## src/rtl/cpu_pkg.sv

```systemverilog
// Shared constants for the multi-cycle controller: opcodes, ALU/PC select codes,
// FSM state encodings and instruction classes.
package cpu_pkg;

    localparam logic [3:0] OpAdd  = 4'h0;
    localparam logic [3:0] OpSub  = 4'h1;
    localparam logic [3:0] OpAnd  = 4'h2;
    localparam logic [3:0] OpOr   = 4'h3;
    localparam logic [3:0] OpSlt  = 4'h4;
    localparam logic [3:0] OpAddi = 4'h5;
    localparam logic [3:0] OpLw   = 4'h6;
    localparam logic [3:0] OpSw   = 4'h7;
    localparam logic [3:0] OpBeq  = 4'h8;
    localparam logic [3:0] OpBne  = 4'h9;
    localparam logic [3:0] OpJal  = 4'hA;
    localparam logic [3:0] OpJr   = 4'hB;
    localparam logic [3:0] OpHalt = 4'hF;

    localparam logic [2:0] AluAdd = 3'b000;
    localparam logic [2:0] AluSub = 3'b001;
    localparam logic [2:0] AluAnd = 3'b010;
    localparam logic [2:0] AluOr  = 3'b011;
    localparam logic [2:0] AluSlt = 3'b100;

    localparam logic [1:0] PcPlus2 = 2'b00;
    localparam logic [1:0] PcImm   = 2'b01;
    localparam logic [1:0] PcAlu   = 2'b10;

    typedef enum logic [2:0] {
        StFetch  = 3'd0,
        StDecode = 3'd1,
        StExec   = 3'd2,
        StMem    = 3'd3,
        StWb     = 3'd4,
        StHalt   = 3'd5
    } state_e;

    typedef enum logic [3:0] {
        ClsRtype,
        ClsAddi,
        ClsLw,
        ClsSw,
        ClsBeq,
        ClsBne,
        ClsJal,
        ClsJr,
        ClsHalt,
        ClsIllegal
    } op_class_e;

endpackage

```

## src/rtl/multi_cycle_ctrl_if.sv

```systemverilog
// Controller <-> datapath bundle: opcode/status in, control strobes and debug out.
interface multi_cycle_ctrl_if;

    logic [3:0] op;
    logic       zero;
    logic       mem_ready;

    logic       pc_write;
    logic       ir_write;
    logic       wreg;
    logic       wmem;
    logic       memc;
    logic       m2reg;
    logic       alucsrc;
    logic       jal;
    logic [2:0] ALUOp;
    logic [1:0] PCsrc;
    logic [2:0] state;
    logic       halted;
    logic       illegal;
    logic       mem_err;

    // Datapath side.
    modport master (
        output op, zero, mem_ready,
        input  pc_write, ir_write, wreg, wmem, memc, m2reg, alucsrc, jal,
        input  ALUOp, PCsrc, state, halted, illegal, mem_err
    );

    // Controller side.
    modport slave (
        input  op, zero, mem_ready,
        output pc_write, ir_write, wreg, wmem, memc, m2reg, alucsrc, jal,
        output ALUOp, PCsrc, state, halted, illegal, mem_err
    );

endinterface

```

## src/rtl/ctrl_decode.sv

```systemverilog
// Combinational opcode decoder: instruction class plus the ALU function it needs.
module ctrl_decode
    import cpu_pkg::*;
(
    input  logic [3:0] op_i,
    output op_class_e  cls_o,
    output logic [2:0] alu_op_o
);

    always_comb begin
        cls_o    = ClsIllegal;
        alu_op_o = AluAdd;
        case (op_i)
            OpAdd:  begin cls_o = ClsRtype; alu_op_o = AluAdd; end
            OpSub:  begin cls_o = ClsRtype; alu_op_o = AluSub; end
            OpAnd:  begin cls_o = ClsRtype; alu_op_o = AluAnd; end
            OpOr:   begin cls_o = ClsRtype; alu_op_o = AluOr;  end
            OpSlt:  begin cls_o = ClsRtype; alu_op_o = AluSlt; end
            OpAddi: cls_o = ClsAddi;
            OpLw:   cls_o = ClsLw;
            OpSw:   cls_o = ClsSw;
            OpBeq:  begin cls_o = ClsBeq; alu_op_o = AluSub; end
            OpBne:  begin cls_o = ClsBne; alu_op_o = AluSub; end
            OpJal:  cls_o = ClsJal;
            OpJr:   cls_o = ClsJr;
            OpHalt: cls_o = ClsHalt;
            default: cls_o = ClsIllegal;
        endcase
    end

endmodule

```

## src/rtl/multi_cycle_ctrl.sv

```systemverilog
// Multi-cycle CPU control FSM: sequences FETCH/DECODE/EXEC/MEM/WB, bounds memory
// waits with a timeout, and drives datapath controls from the latched opcode.
module multi_cycle_ctrl
    import cpu_pkg::*;
#(
    parameter int unsigned MEM_TIMEOUT = 15
) (
    input  logic              CLK,
    input  logic              RESET,
    multi_cycle_ctrl_if.slave bus
);

    localparam int unsigned CntW = $clog2(MEM_TIMEOUT + 1);

    state_e          state_q;
    logic [3:0]      op_q;
    logic [CntW-1:0] cnt_q;

    op_class_e  in_cls;
    op_class_e  q_cls;
    logic [2:0] in_alu;
    logic [2:0] q_alu;
    logic       timeout_hit;

    // DECODE looks at the live opcode; later states use the latched copy.
    ctrl_decode u_decode_in (
        .op_i     (bus.op),
        .cls_o    (in_cls),
        .alu_op_o (in_alu)
    );

    ctrl_decode u_decode_q (
        .op_i     (op_q),
        .cls_o    (q_cls),
        .alu_op_o (q_alu)
    );

    assign timeout_hit = !bus.mem_ready && (cnt_q == CntW'(MEM_TIMEOUT - 1));

    always_ff @(posedge CLK) begin
        if (!RESET) begin
            state_q <= StFetch;
            op_q    <= '0;
            cnt_q   <= '0;
        end else begin
            unique case (state_q)
                StFetch: state_q <= StDecode;
                StDecode: begin
                    op_q <= bus.op;
                    if (in_cls == ClsHalt) begin
                        state_q <= StHalt;
                    end else if (in_cls == ClsIllegal) begin
                        state_q <= StFetch;
                    end else begin
                        state_q <= StExec;
                    end
                end
                StExec: begin
                    case (q_cls)
                        ClsRtype, ClsAddi: state_q <= StWb;
                        ClsLw, ClsSw:      state_q <= StMem;
                        default:           state_q <= StFetch;
                    endcase
                end
                StMem: begin
                    if (bus.mem_ready) begin
                        cnt_q   <= '0;
                        state_q <= (q_cls == ClsLw) ? StWb : StFetch;
                    end else if (timeout_hit) begin
                        cnt_q   <= '0;
                        state_q <= StFetch;
                    end else begin
                        cnt_q <= cnt_q + 1'b1;
                    end
                end
                StWb:   state_q <= StFetch;
                StHalt: state_q <= StHalt;
                default: state_q <= StFetch;
            endcase
        end
    end

    // Controls are gated by RESET so nothing is written on a reset cycle.
    always_comb begin
        bus.ir_write = 1'b0;
        bus.pc_write = 1'b0;
        bus.wreg     = 1'b0;
        bus.wmem     = 1'b0;
        bus.memc     = 1'b0;
        bus.m2reg    = 1'b0;
        bus.alucsrc  = 1'b0;
        bus.jal      = 1'b0;
        bus.ALUOp    = AluAdd;
        bus.PCsrc    = PcPlus2;
        bus.halted   = 1'b0;
        bus.illegal  = 1'b0;
        bus.mem_err  = 1'b0;
        if (RESET) begin
            unique case (state_q)
                StFetch: bus.ir_write = 1'b1;
                StDecode: begin
                    if (in_cls == ClsIllegal) begin
                        bus.illegal  = 1'b1;
                        bus.pc_write = 1'b1;
                    end
                end
                StExec: begin
                    bus.ALUOp = q_alu;
                    case (q_cls)
                        ClsAddi, ClsLw, ClsSw: bus.alucsrc = 1'b1;
                        ClsBeq: begin
                            bus.pc_write = 1'b1;
                            if (bus.zero) bus.PCsrc = PcImm;
                        end
                        ClsBne: begin
                            bus.pc_write = 1'b1;
                            if (!bus.zero) bus.PCsrc = PcImm;
                        end
                        ClsJal: begin
                            bus.jal      = 1'b1;
                            bus.wreg     = 1'b1;
                            bus.pc_write = 1'b1;
                            bus.PCsrc    = PcImm;
                        end
                        ClsJr: begin
                            bus.pc_write = 1'b1;
                            bus.PCsrc    = PcAlu;
                        end
                        default: ;
                    endcase
                end
                StMem: begin
                    bus.ALUOp   = q_alu;
                    bus.alucsrc = 1'b1;
                    bus.memc    = 1'b1;
                    bus.wmem    = (q_cls == ClsSw);
                    if (bus.mem_ready) begin
                        bus.pc_write = (q_cls == ClsSw);
                    end else if (timeout_hit) begin
                        bus.mem_err  = 1'b1;
                        bus.wmem     = 1'b0;
                        bus.pc_write = 1'b1;
                    end
                end
                StWb: begin
                    bus.ALUOp    = q_alu;
                    bus.wreg     = 1'b1;
                    bus.pc_write = 1'b1;
                    bus.m2reg    = (q_cls == ClsLw);
                    bus.alucsrc  = (q_cls == ClsAddi) || (q_cls == ClsLw);
                end
                StHalt: bus.halted = 1'b1;
                default: ;
            endcase
        end
    end

    assign bus.state = state_q;

endmodule

```

## src/flat_wrapper.sv

```systemverilog
// flat-port wrapper written by rule: the top's interface ports become plain ports
module multi_cycle_ctrl_flat import cpu_pkg::*;
#(
    parameter int unsigned MEM_TIMEOUT = 15
)
  (CLK, RESET, bus_op, bus_zero, bus_mem_ready, bus_pc_write, bus_ir_write, bus_wreg, bus_wmem, bus_memc, bus_m2reg, bus_alucsrc, bus_jal, bus_ALUOp, bus_PCsrc, bus_state, bus_halted, bus_illegal, bus_mem_err);
  multi_cycle_ctrl_if bus_i ();
  input  logic CLK;
  input  logic RESET;
  input wire logic [$bits(bus_i.op)-1:0] bus_op;
  input wire logic [$bits(bus_i.zero)-1:0] bus_zero;
  input wire logic [$bits(bus_i.mem_ready)-1:0] bus_mem_ready;
  output wire logic [$bits(bus_i.pc_write)-1:0] bus_pc_write;
  output wire logic [$bits(bus_i.ir_write)-1:0] bus_ir_write;
  output wire logic [$bits(bus_i.wreg)-1:0] bus_wreg;
  output wire logic [$bits(bus_i.wmem)-1:0] bus_wmem;
  output wire logic [$bits(bus_i.memc)-1:0] bus_memc;
  output wire logic [$bits(bus_i.m2reg)-1:0] bus_m2reg;
  output wire logic [$bits(bus_i.alucsrc)-1:0] bus_alucsrc;
  output wire logic [$bits(bus_i.jal)-1:0] bus_jal;
  output wire logic [$bits(bus_i.ALUOp)-1:0] bus_ALUOp;
  output wire logic [$bits(bus_i.PCsrc)-1:0] bus_PCsrc;
  output wire logic [$bits(bus_i.state)-1:0] bus_state;
  output wire logic [$bits(bus_i.halted)-1:0] bus_halted;
  output wire logic [$bits(bus_i.illegal)-1:0] bus_illegal;
  output wire logic [$bits(bus_i.mem_err)-1:0] bus_mem_err;
  assign bus_i.op = bus_op;
  assign bus_i.zero = bus_zero;
  assign bus_i.mem_ready = bus_mem_ready;
  assign bus_pc_write = bus_i.pc_write;
  assign bus_ir_write = bus_i.ir_write;
  assign bus_wreg = bus_i.wreg;
  assign bus_wmem = bus_i.wmem;
  assign bus_memc = bus_i.memc;
  assign bus_m2reg = bus_i.m2reg;
  assign bus_alucsrc = bus_i.alucsrc;
  assign bus_jal = bus_i.jal;
  assign bus_ALUOp = bus_i.ALUOp;
  assign bus_PCsrc = bus_i.PCsrc;
  assign bus_state = bus_i.state;
  assign bus_halted = bus_i.halted;
  assign bus_illegal = bus_i.illegal;
  assign bus_mem_err = bus_i.mem_err;
  multi_cycle_ctrl #(.MEM_TIMEOUT(MEM_TIMEOUT)) u_core (.CLK(CLK), .RESET(RESET), .bus(bus_i));
endmodule
```

## config.mk

```make
export PLATFORM = asap7
export DESIGN_NAME = multi_cycle_ctrl_flat
export DESIGN_NICKNAME = d
export VERILOG_FILES = /design/src/rtl/cpu_pkg.sv /design/src/rtl/multi_cycle_ctrl_if.sv /design/src/rtl/ctrl_decode.sv /design/src/rtl/multi_cycle_ctrl.sv /design/src/flat_wrapper.sv
export SDC_FILE = /design/constraint.sdc
export NUM_CORES = 1
export LEC_CHECK = 0
export BUFFER_PORTS_ARGS = -buffer_cell BUFx2_ASAP7_75t_R
export CAP_MARGIN = 20
export CORE_ASPECT_RATIO = 0.8
export CORE_MARGIN = 2
export CORE_UTILIZATION = 35
export CORNER = TC
export CTS_CLUSTER_DIAMETER = 5
export CTS_CLUSTER_SIZE = 10
export DETAILED_ROUTE_END_ITERATION = 8
export HOLD_SLACK_MARGIN = 2.0
export SETUP_SLACK_MARGIN = 5.0
export SLEW_MARGIN = 20
export SYNTH_ARGS = -nofsm -noshare
export SYNTH_HDL_FRONTEND = slang
export SYNTH_SLANG_ARGS = --single-unit
export TNS_END_PERCENT = 5
```

## constraint.sdc

```tcl
# times in ps, capacitances in fF
create_clock -name CLK -period 285 [get_ports CLK]
set_clock_uncertainty 10 [all_clocks]
set_input_delay 14.25 -clock CLK [delete_from_list [all_inputs] [get_ports CLK]]
set_output_delay 14.25 -clock CLK [all_outputs]
set_load 3 [all_outputs]
```

After elaboration in Yosys (flattened, before gate mapping)
Index checks and enable logic that the tools add are counted.
W data, S select, Z words.
{"block": "classes", "addsub": 1, "eq_ne": 40, "mux": 50, "reduce_logical": 15}
{"cell": "$pmux W4 S9", "n": 2}
{"cell": "$eq A4 B4 Y1 const B", "n": 13}
{"cell": "$eq A4 B3 Y1 const B", "n": 12}
{"cell": "$mux W1", "n": 30}
{"cell": "$eq A4 B2 Y1 const B", "n": 6}
{"cell": "$mux W3", "n": 6}
{"cell": "$pmux W3 S5", "n": 1}
{"cell": "$eq A4 B1 Y1 const B", "n": 3}
{"cell": "$logic_not A4 Y1", "n": 3}
{"cell": "$pmux W3 S4", "n": 1}
{"cell": "$reduce_or A5 Y1", "n": 2}
{"cell": "$reduce_or A3 Y1", "n": 3}
{"cell": "$mux W4", "n": 2}
{"cell": "$pmux W2 S4", "n": 1}
{"cell": "$eq A3 B2 Y1 const B", "n": 2}
{"cell": "$eq A3 B3 Y1 const B", "n": 2}
{"cell": "$mux W2", "n": 3}
{"cell": "$pmux W3 S2", "n": 1}
{"cell": "$add A4 B1 Y4 const B", "n": 1}
{"cell": "$pmux W1 S4", "n": 1}
{"cell": "$reduce_or A2 Y1", "n": 2}
{"cell": "$reduce_or A4 Y1", "n": 1}
{"cell": "$eq A3 B1 Y1 const B", "n": 1}
{"cell": "$logic_not A3 Y1", "n": 1}
{"cell": "6 further kinds", "n": 6}
{"block": "word_totals", "register_bits": 11, "out_inout_bits": 19, "word_cells": 109}

Depth between registers and ports, before layout
Gate-level depths: netlist (run 1).
{"block": "logic_depth", "depth_word": 8, "ltp_mapped": 6, "ltp_nobuf": 4}

Hierarchy
Synthesis (run 1) repeated with hierarchy kept, for this count alone.
{"block": "hier_totals", "hier_cells": 146, "hier_area_um2": 16.373}
{"mod": "multi_cycle_ctrl", "n_inst": 1, "cells_each": 114, "area_per_inst_um2": 13.720, "seq_area_each_um2": 3.208}
{"mod": "ctrl_decode", "n_inst": 2, "cells_each": 16, "area_per_inst_um2": 1.327, "seq_area_each_um2": 0.000}

Least setup slack after synthesis (run 1)
OpenSTA, ideal clock, no wires.
{"block": "synth_path", "path_type": "register to output", "start": "reg u_core.state_q[2] (netlist: u_core.bus.state[2])", "end": "out bus_PCsrc[1]", "t_arrival_ps": 196.5, "t_required_ps": 260.8, "path_slack_ps": 64.2, "stages_incl_launch_ff": 6, "path_buffers": 1, "cell_sequence": "DFFHQNx1 BUFx6f NAND2x2 OR5x1 OR3x1 INVx2"}
{"block": "synth_between", "elab_chain_cells": 3}
{"item": "start: declaration", "line": "multi_cycle_ctrl.sv:15", "rtl": "state_e state_q;"}
{"item": "start signal: assignment", "line": "multi_cycle_ctrl.sv:42", "rtl": "state_q <= StFetch;"}
{"item": "start signal: assignment", "line": "multi_cycle_ctrl.sv:47", "rtl": "StFetch: state_q <= StDecode;"}
{"item": "start signal: assignment", "line": "multi_cycle_ctrl.sv:51", "rtl": "state_q <= StHalt;"}
{"item": "$eq A3 B2 Y1", "line": "multi_cycle_ctrl.sv:99", "rtl": "unique case (state_q)"}
{"item": "$mux W2", "line": "multi_cycle_ctrl.sv:99"}
{"item": "$mux W2", "line": "multi_cycle_ctrl.sv:98", "rtl": "if (RESET) begin"}
{"item": "end: declaration", "line": "flat_wrapper.sv:22", "rtl": "output wire logic [$bits(bus_i.PCsrc)-1:0] bus_PCsrc;"}
No other way between the ends.

Worst setup path after layout (run 1)
{"block": "layout_path", "start": "reg u_core.state_q[0] (netlist: u_core.bus.state[0])", "end": "out bus_PCsrc[1]"}
Same word-level chain as after synthesis.

==> qor.yml, run 1 <==
logic_synthesis:
  synth_common_cells: "11 x DFFHQNx1, 10 x AND3x1, 10 x INVx1, 9 x AND4x1, 9 x OA21x2"
  syn-num-nets: 127
  synth_cells: 119
  avgSynthCellArea_um2: 0.1164
  yosysTopAreaCell: "DFFHQNx1"
  syn_area_um2: 13.85
  ys_seq_area_share_pct: 23.16
  synthFlopType: "DFFHQNx1"
  synth_top_area_share_pct: 23.16
  yosysMostFrequentCell: "DFFHQNx1"
  synth_cell_types: 31
  ys_ff_latch: 11
  yosysWarnings: 1
  synthTopCellsByArea: "DFFHQNx1 23%, AND4x1 6.6%, OA21x2 6.6%, AND3x1 6.3%, OA211x2 5.9%"
  async_flop_share_pct: 0
worst_setup_path:
  crit_path_end_kind: "output port"
  required_ps: 261
  path_delay_family: "simple AND/OR/NAND/NOR gates"
  crit_type: "flop to output port"
  arrival_ps: 258
  worst-path-buf-inv: 2
  slowest_stage: "DFFHQNx2"
  max_stage_delay_ps: 76
  timing.rr.start: "u_core.bus.state[0]"
  crit_path_cell_trace: "NAND2x2 > OR5x1 > OR3x1 > INVx2 > BUFx6f"
  crit_fanout: 5
  crit_path_start_kind: "flop"
  r2r_slack_ps: 34
  crit_start: "u_core.bus.state[0]"
cts:
  cts.path.max_buffers: 2
  cts_tree: "built"
  cts.clk_slew.worst_paths_ps: 23
  htreeDepth: 1
  root_buffer: "BUFx2"
  clkSinkCount: 11
  clkLatencyLatePin_ps: 41
  cts_buffers: 3
route:
  drc: 0
  first_pass_iters: 2
  first_iter_violations: 14
  ant_nets: 0
  vias: 1272
  via_per_inst: 6.490
  wl_per_cell_um: 1.781
  routed_wl_um: 349
sta:
  slew_violations: 0
  timing.fmax_ghz: 3.546
  hold_violations: 0
  timing.final.crit_share_pct: 98.95
  whs_ps: 13.16
  min_period_ps: 282.0
  setup_viol: 0
  relSlewSlack_pct: 74.44
  rsz0062_at_grt: "true"
  tightest_slew_ps: 81.80
  fin_ws_ps: 2.994
power:
  combPwrFrac_pct: 40.5
  vdd_drop_max_mv: 1.933
  p_switching_uw: 55.55
  switching_share_pct: 36.76
  p_clk_share_pct: 20.2
  seq_power_share_pct: 39.3
  power_per_cell_area_nw_per_um2: 8338
  p_int_uw: 95.54
  p_leak_nw: 18.43
floorplanning:
  start_util_pct: 36.82
  die_area_um2: 106.2
  core_um2: 37.62
  die_h_um: 9.626
  ios: 27
  die_width_um: 11.03
  core.rowCount: 20
cells_and_area:
  nFillCells: 219
  nNetsFinal: 165
  drive_above_1_share_pct: 55.13
  areaGrowthSynthToFinish_pct: 30.84
  seq_area_um2: 3.251
  final_cell_area_um2: 18.12
  antenna_cells: 0
  multiInputGateArea_um2: 9.142
grt:
  grt_pass1_vias: 1098
  grt_pass1_wl_um: 534
  grt_max_degree: 20
  grt-ovfl-total: 0
  grt_util_all_layers_pct: 3.917
hold_path:
  hold_class: "input port to flop"
  holdCritStartpoint: "bus_op[1]"
placed_design:
  gp_congestion: 0.4991
  placed_area_um2: 16.59
  dpl.hpwl_um: 274.2
  port_buffers: 26
  place_ws_ps: 40.36
outcome:
  run_status: "finished clean"
flow_run:
  max_cap_violations: 0
## placed cells by master (no fill, tap or decap), types with 5 or more instances in the layout
cell | Yosys | routed
AND2x2 | 6 | 5
BUFx2 | 4 | 30
INVx1 | 10 | 10
NAND2x1 | 8 | 8
OR3x1 | 7 | 7
OA21x2 | 9 | 9
BUFx3 | 3 | 12
AND4x1 | 9 | 9
OA211x2 | 7 | 7
DFFHQNx1 | 11 | 8
AND3x1 | 10 | 9
## stage by stage
step / util, % / TNS [ps] / instances / power [mW]
CTS: 48.14 / -0.7156 / 196 / 0.1514
floorplan: - / 0 / 119 / 0.1080
global placement: 44.11 / 0 / 182 / 0.1168
global route: 48.18 / -7.876 / 196 / 0.1557
detailed placement: 44.11 / 0 / 182 / 0.1170
finish: 48.18 / 0 / 196 / 0.1511
## area by class of cell
cell class                      instances  area share, %
Clock buffer                            4          1.609
Inverter                               14          4.103
Multi-Input combinational cell         85          50.44
Sequential cell                        11          17.94
Tap cell                               40          6.436
Timing Repair Buffer                   42          19.47
## metal layers
layer / up-vias / track usage [%] / wire (um)
M1: 501 / - / -
M2: 684 / 8.605 / 145
M3: 69 / 7.269 / 156
M4: 18 / 1.645 / 29
M5: 0 / 1.607 / 19
M6: 0 / 0 / 0
M7: - / 0 / 0
## final timing paths
check | endpoint | depth (start not counted)
worst max-delay path | bus_PCsrc[1] | 5
worst min-delay path | u_core.op_q[1] | 3
worst max register to register | u_core.bus.state[1] | 5
worst min register to register | u_core.cnt_q[1] | 2
## state kept, by name, indices dropped and copies added, names as in the netlist
register          flops
u_core.bus.state      3
u_core.cnt_q          4
u_core.op_q           4
## cells by family after synthesis
kind of cell,after synthesis,synth area share (%)
DFF,11,23.16
AOI/OAI and AO/OA,30,25.47
and+or+nand+nor,55,40.00
buffers and inverters,23,11.37
## tightest hold or removal path, stage by stage
cell	delay, ps
BUFx2	15
BUFx2	19
OA211x2	31
## power by group through the flow
stage	sequential, mW	clock [mW]	combinational (mW)
4_1_cts	0.0592	0.0309	0.0613
6_report	0.0594	0.0305	0.0612
5_1_grt	0.0596	0.0323	0.0638
3_5_place_dp	0.0605	0	0.0565
3_3_place_gp	0.0604	0	0.0564
2_1_floorplan	0.0557	0	0.0522
## timing repair
item                                   CTS  global route
resized for setup                       16             1
setup buffers                            3             0
setup endpoints to repair                8             9
hold buffers                             7             0
endpoints found under the hold margin    6             0
pin swaps                                4             1
(Power assumes the default switching activity.)
==> inputs of run 2 (changes only) <==
Settings changed: CELL_PAD_IN_SITES_DETAIL_PLACEMENT from default to 0, CELL_PAD_IN_SITES_GLOBAL_PLACEMENT from default to 1, PLACE_DENSITY_LB_ADDON from default to 0.1.
==> qor.yml, run 2 (synthesis results as in run 1) <==
cts:
  cts_tree: "built"
  cts_buffers: 3  # unchanged
  clkLatencyLatePin_ps: 42  # about the same
  clkSinkCount: 11  # unchanged
  cts.path.max_buffers: 2  # unchanged
  htreeDepth: 1  # unchanged
  cts.clk_slew.worst_paths_ps: 25  # +3 ps
  root_buffer: "BUFx2"
route:
  drc: 0  # unchanged
  wl_per_cell_um: 1.759  # -1.2%
  first_iter_violations: 21  # +7
  m4WireLength_um: 28  # -3.4%
  m2_length_um: 145  # unchanged
  first_pass_iters: 2  # unchanged
  vias: 1235  # -2.9%
  wl_m3_um: 160  # +2.6%
  ant_nets: 0  # unchanged
  via_per_inst: 6.333  # -2.4%
  routed_wl_um: 343  # -1.7%
floorplanning:
  start_util_pct: 36.82  # unchanged
  core_um2: 37.62  # unchanged
  ios: 27  # unchanged
  die_width_um: 11.03  # unchanged
  core.rowCount: 20  # unchanged
  die_h_um: 9.626  # unchanged
  die_area_um2: 106.2  # unchanged
grt:
  grt_max_degree: 20  # unchanged
  grt_pass1_vias: 1133  # +3.2%
  grt_util_all_layers_pct: 4.097  # +0.18 points
  grt_pass1_wl_um: 560  # +4.9%
  grt-ovfl-total: 0  # unchanged
sta:
  rsz0062_at_grt: "true"
  fin_ws_ps: -4.029  # -7.024 ps
  setup_viol: 1  # +1
  min_period_ps: 289.0  # +7.024 ps
  whs_ps: 11.52  # -1.637 ps
  timing.fmax_ghz: 3.460  # -2.4%
  hold_violations: 0  # unchanged
  tightest_slew_ps: 81.14  # -0.6663 ps
  timing.final.crit_share_pct: 101.4  # +2.5 points
  slew_violations: 0  # unchanged
  relSlewSlack_pct: 74.65  # +0.21 points
flow_run:
  max_cap_violations: 0  # unchanged
placed_design:
  gp_congestion: 0.5330  # +6.8%
  port_buffers: 26  # unchanged
  dpl.hpwl_um: 272.6  # -0.58%
cells_and_area:
  drive_above_1_share_pct: 54.84  # -0.29 points
  antenna_cells: 0  # unchanged
  nNetsFinal: 164  # -0.61%
  areaGrowthSynthToFinish_pct: 30.42
  final_common_cell: "BUFx2"
  final_cell_mix: "32 x BUFx2, 10 x INVx1, 9 x OA21x2, 9 x AND4x1, 9 x AND3x1"
worst_setup_path:
  required_ps: 261  # about the same
  crit_path_cell_trace: "NAND2x2 > OR5x1 > OR3x1 > INVx2 > BUFx6f"
  max_stage_delay_ps: 78  # +2 ps
  crit_path_end_kind: "output port"
  crit_path_start_kind: "flop"
  crit_type: "flop to output port"
  crit_fanout: 6  # +1
  slowest_stage: "DFFHQNx2"
  arrival_ps: 265  # +7 ps
power:
  power_per_cell_area_nw_per_um2: 8972  # +7.6%
  finalPower_uw: 162.1  # +7.3%
  vdd_drop_max_mv: 2.630  # +36%
  p_leak_nw: 18.13  # -1.6%
outcome:
  run_status: "finished, violations left"
  violations: "setup timing"
hold_path:
  hold_class: "input port to flop"
==> run 2: cell types whose count changed in the layout (fill, tap and decap cells not counted), sizes merged <==
cell / previous run / this run
BUF: 46 / 45
==> run 2: final cells by class <==
| class | instances | area, um^2 |
|---|---|---|
| clock buffer | 4 | 0.4228 |
| fill | 213 | 19.55 |
| inverter | 14 | 0.7436 |
| multi-input combinational | 85 | 9.083 |
| sequential | 11 | 3.251 |
| tap | 40 | 1.166 |
| timing repair buffer | 41 | 3.397 |
==> run 2: worst paths after layout <==
path | from | to | slack [ps] | cells after the start
max | u_core.bus.state[0] | bus_PCsrc[1] | -4 | 5
min | bus_op[0] | u_core.op_q[0] | 12 | 3
max reg2reg | u_core.bus.state[0] | u_core.bus.state[1] | 34 | 5
min reg2reg | u_core.cnt_q[1] | u_core.cnt_q[1] | 77 | 2
==> run 2: stage by stage <==
stage / setup TNS (ps) / worst slack (ps) / std cells / cell area [um^2] / utilization, %
2_1_floorplan: 0 / 64.24 / 119 / 13.85 / -
3_3_place_gp: 0 / 36.27 / 182 / 16.59 / 44.11
3_5_place_dp: 0 / 33.85 / 182 / 16.59 / 44.11
4_1_cts: -9.153 / -4.168 / 195 / 17.82 / 47.36
5_1_grt: -45.35 / -12.41 / 195 / 18.06 / 48.02
6_report: -4.029 / -4.029 / 195 / 18.06 / 48.02
==> run 2: what timing repair did <==
item | 4_1_cts | 5_1_grt
resized for setup | 6 | 8
hold buffers | 7 | 0
endpoints found under the setup margin | 8 | 9
pin swaps | 2 | 4
endpoints found under the hold margin | 6 | 0
setup buffers | 2 | 0
==> run 2: metal layers <==
layer	vias to the layer above	track usage, %	share of wire, %
M1	499	-	-
M2	639	9.569	42
M3	79	7.870	47
M4	18	1.870	8.2
M5	0	0.4821	2.3
M6	0	0	0
M7	-	0	0
==> run 2: critical path: cells and delay by family, from the launching register on <==
family / cells / cell delay [ps]
AND/OR/NAND/NOR: 3 / 117
flip-flops: 1 / 78
buffers and inverters: 2 / 26
==> run 2: report_power, final <==
| part | switching [mW] | internal [mW] |
|---|---|---|
| sequential | 0.00737 | 0.0524 |
| combinational | 0.0317 | 0.0284 |
| clock | 0.0168 | 0.0254 |
==> inputs of run 3 (changes only) <==
Settings changed: CELL_PAD_IN_SITES_DETAIL_PLACEMENT 0 to 1, CELL_PAD_IN_SITES_GLOBAL_PLACEMENT 1 to 2, CORE_UTILIZATION 35 to 32.
==> qor.yml, run 3 (synthesis results as in run 1) <==
floorplanning:
  start_util_pct: 33.51  # -3.3 points
  ios: 27  # unchanged
  die_area_um2: 112.2  # +5.7%
  die_width_um: 11.36  # +2.9%
  core_um2: 41.33  # +9.9%
  die_h_um: 9.884  # +2.7%
  core.rowCount: 21  # +5.0%
grt:
  grt_pass1_wl_um: 611  # +9.1%
  grt_util_all_layers_pct: 4.256  # +0.16 points
  grt_max_degree: 20  # unchanged
  grt_pass1_vias: 1176  # +3.8%
  grt-ovfl-total: 0  # unchanged
power:
  switching_share_pct: 37.05  # +2.6 points
  p_leak_nw: 19.04  # +5.0%
  power_per_cell_area_nw_per_um2: 8307  # -7.4%
  p_switching_uw: 57.22  # +2.5%
  p_clk_share_pct: 20.2  # -5.9 points
  seq_power_share_pct: 38.9  # +2.0 points
  vdd_drop_max_mv: 1.815  # -31%
  p_int_uw: 97.19  # -8.5%
  combPwrFrac_pct: 40.9  # +3.8 points
worst_setup_path:
  crit_fanout: 6  # unchanged
  worst_r2r_endpoint: "u_core.bus.state[1]"
  arrival_ps: 260  # -5 ps
  crit_path_end_kind: "output port"
  crit_end: "bus_PCsrc[1]"
  crit_type: "flop to output port"
  crit_start: "u_core.bus.state[0]"
  timing.rr.start: "u_core.bus.state[2]"
  crit_path_start_kind: "flop"
  required_ps: 261  # about the same
  r2r_slack_ps: 15  # -19 ps
  reg2reg_depth: 7  # +2
sta:
  setup_viol: 0  # -1
  rsz0062_at_grt: "true"
  whs_ps: 13.52  # +2.004 ps
  relSlewSlack_pct: 73.29  # -1.4 points
  timing.setup.tns_ps: 0  # +4.029 ps
  timing.final.crit_share_pct: 99.77  # -1.6 points
  timing.fmax_ghz: 3.517  # +1.6%
  slew_violations: 0  # unchanged
  hold_violations: 0  # unchanged
  tightest_slew_ps: 85.47  # +4.338 ps
  min_period_ps: 284.4  # -4.678 ps
cells_and_area:
  fin_util_pct: 44.97  # -3.0 points
  final_cell_area_um2: 18.59  # +2.9%
  nFillCells: 297  # +39%
  final_cell_mix: "34 x BUFx2, 15 x BUFx3, 10 x INVx1"
  final_cells: 204  # +4.6%
  areaGrowthSynthToFinish_pct: 34.21
  final_common_cell: "BUFx2"
  drive_above_1_share_pct: 56.79  # +2.0 points
  seq_area_um2: 3.251  # unchanged
  nNetsFinal: 171  # +4.3%
  antenna_cells: 0  # unchanged
  multiInputGateArea_um2: 9.142  # +0.64%
cts:
  root_buffer: "BUFx2"
  cts_tree: "built"
  cts_buffers: 3  # unchanged
  htreeDepth: 1  # unchanged
  clkSinkCount: 11  # unchanged
  clkLatencyLatePin_ps: 41  # about the same
  cts.path.max_buffers: 2  # unchanged
  cts.clk_slew.worst_paths_ps: 23  # -2 ps
route:
  drc: 0  # unchanged
  ant_nets: 0  # unchanged
  wl_per_cell_um: 1.882  # +7.0%
  first_pass_iters: 3  # +1
  via_per_inst: 6.172  # -2.6%
  vias: 1259  # +1.9%
  routed_wl_um: 384  # +12%
  first_iter_violations: 28  # +33%
placed_design:
  port_buffers: 26  # unchanged
  placed_area_um2: 16.65  # +0.35%
  gp_congestion: 0.5199  # -2.5%
  placed_cells: 184  # +1.1%
  dpl.hpwl_um: 298.6  # +9.5%
flow_run:
  max_cap_violations: 0  # unchanged
hold_path:
  hold_class: "input port to flop"
outcome:
  run_status: "finished clean"
## run 3: area by class of cell
class | instances | share of cell area (%)
inverter | 14 | 4.000
clock buffer | 4 | 1.569
tap | 42 | 6.588
sequential | 11 | 17.49
multi-input combinational | 85 | 49.18
timing repair buffer | 48 | 21.18
## run 3: worst min-delay path by stage
| stage | start | to | slack [ps] | cells past startpoint |
|---|---|---|---|---|
| floorplan | RESET | u_core.bus.state[2] | 11 | 2 |
| global placement | RESET | u_core.bus.state[2] | 34 | 3 |
| detailed placement | RESET | u_core.bus.state[2] | 34 | 3 |
| CTS | bus_op[0] | u_core.op_q[0] | 12 | 3 |
| global route | bus_op[0] | u_core.op_q[0] | 9 | 3 |
| finish | bus_op[0] | u_core.op_q[0] | 14 | 3 |
## run 3: routing by layer
metal / routed length, um / global-route usage, % / vias up
M7: 0 / 0 / -
M6: 0 / 0 / 0
M5: 6 / 0.6577 / 0
M4: 48 / 2.731 / 14
M3: 157 / 7.231 / 72
M2: 171 / 10.29 / 660
M1: - / - / 513
## run 3: worst max-delay path, stage by stage (launching register included)
cell	delay [ps]
DFFHQNx2	77
NAND2x2	13
OR5x1	64
OR3x1	38
INVx2	10
BUFx6f	17
## run 3: power by group through the flow
stage	clock network, mW	logic, mW	registers [mW]
CTS	0.0321	0.0625	0.0601
detailed placement	0	0.0556	0.0621
finish	0.0312	0.0631	0.0601
global placement	0	0.0556	0.0621
floorplan	0	0.0522	0.0557
global route	0.0348	0.0660	0.0606
## run 3: per-stage QoR
step	total power [mW]	setup slack, ps
detailed placement	0.1176	34.37
global route	0.1614	-7.432
CTS	0.1547	0.6166
floorplan	0.1080	64.24
global placement	0.1177	35.87
finish	0.1544	0.6485
## run 3: repair_timing
action                                  CTS  global route
pin swaps                                 3             0
hold buffers                              7             0
endpoints found under the hold margin     6             0
endpoints found under the setup margin    9            11
setup buffers                             8             1
resized for setup                         8             6
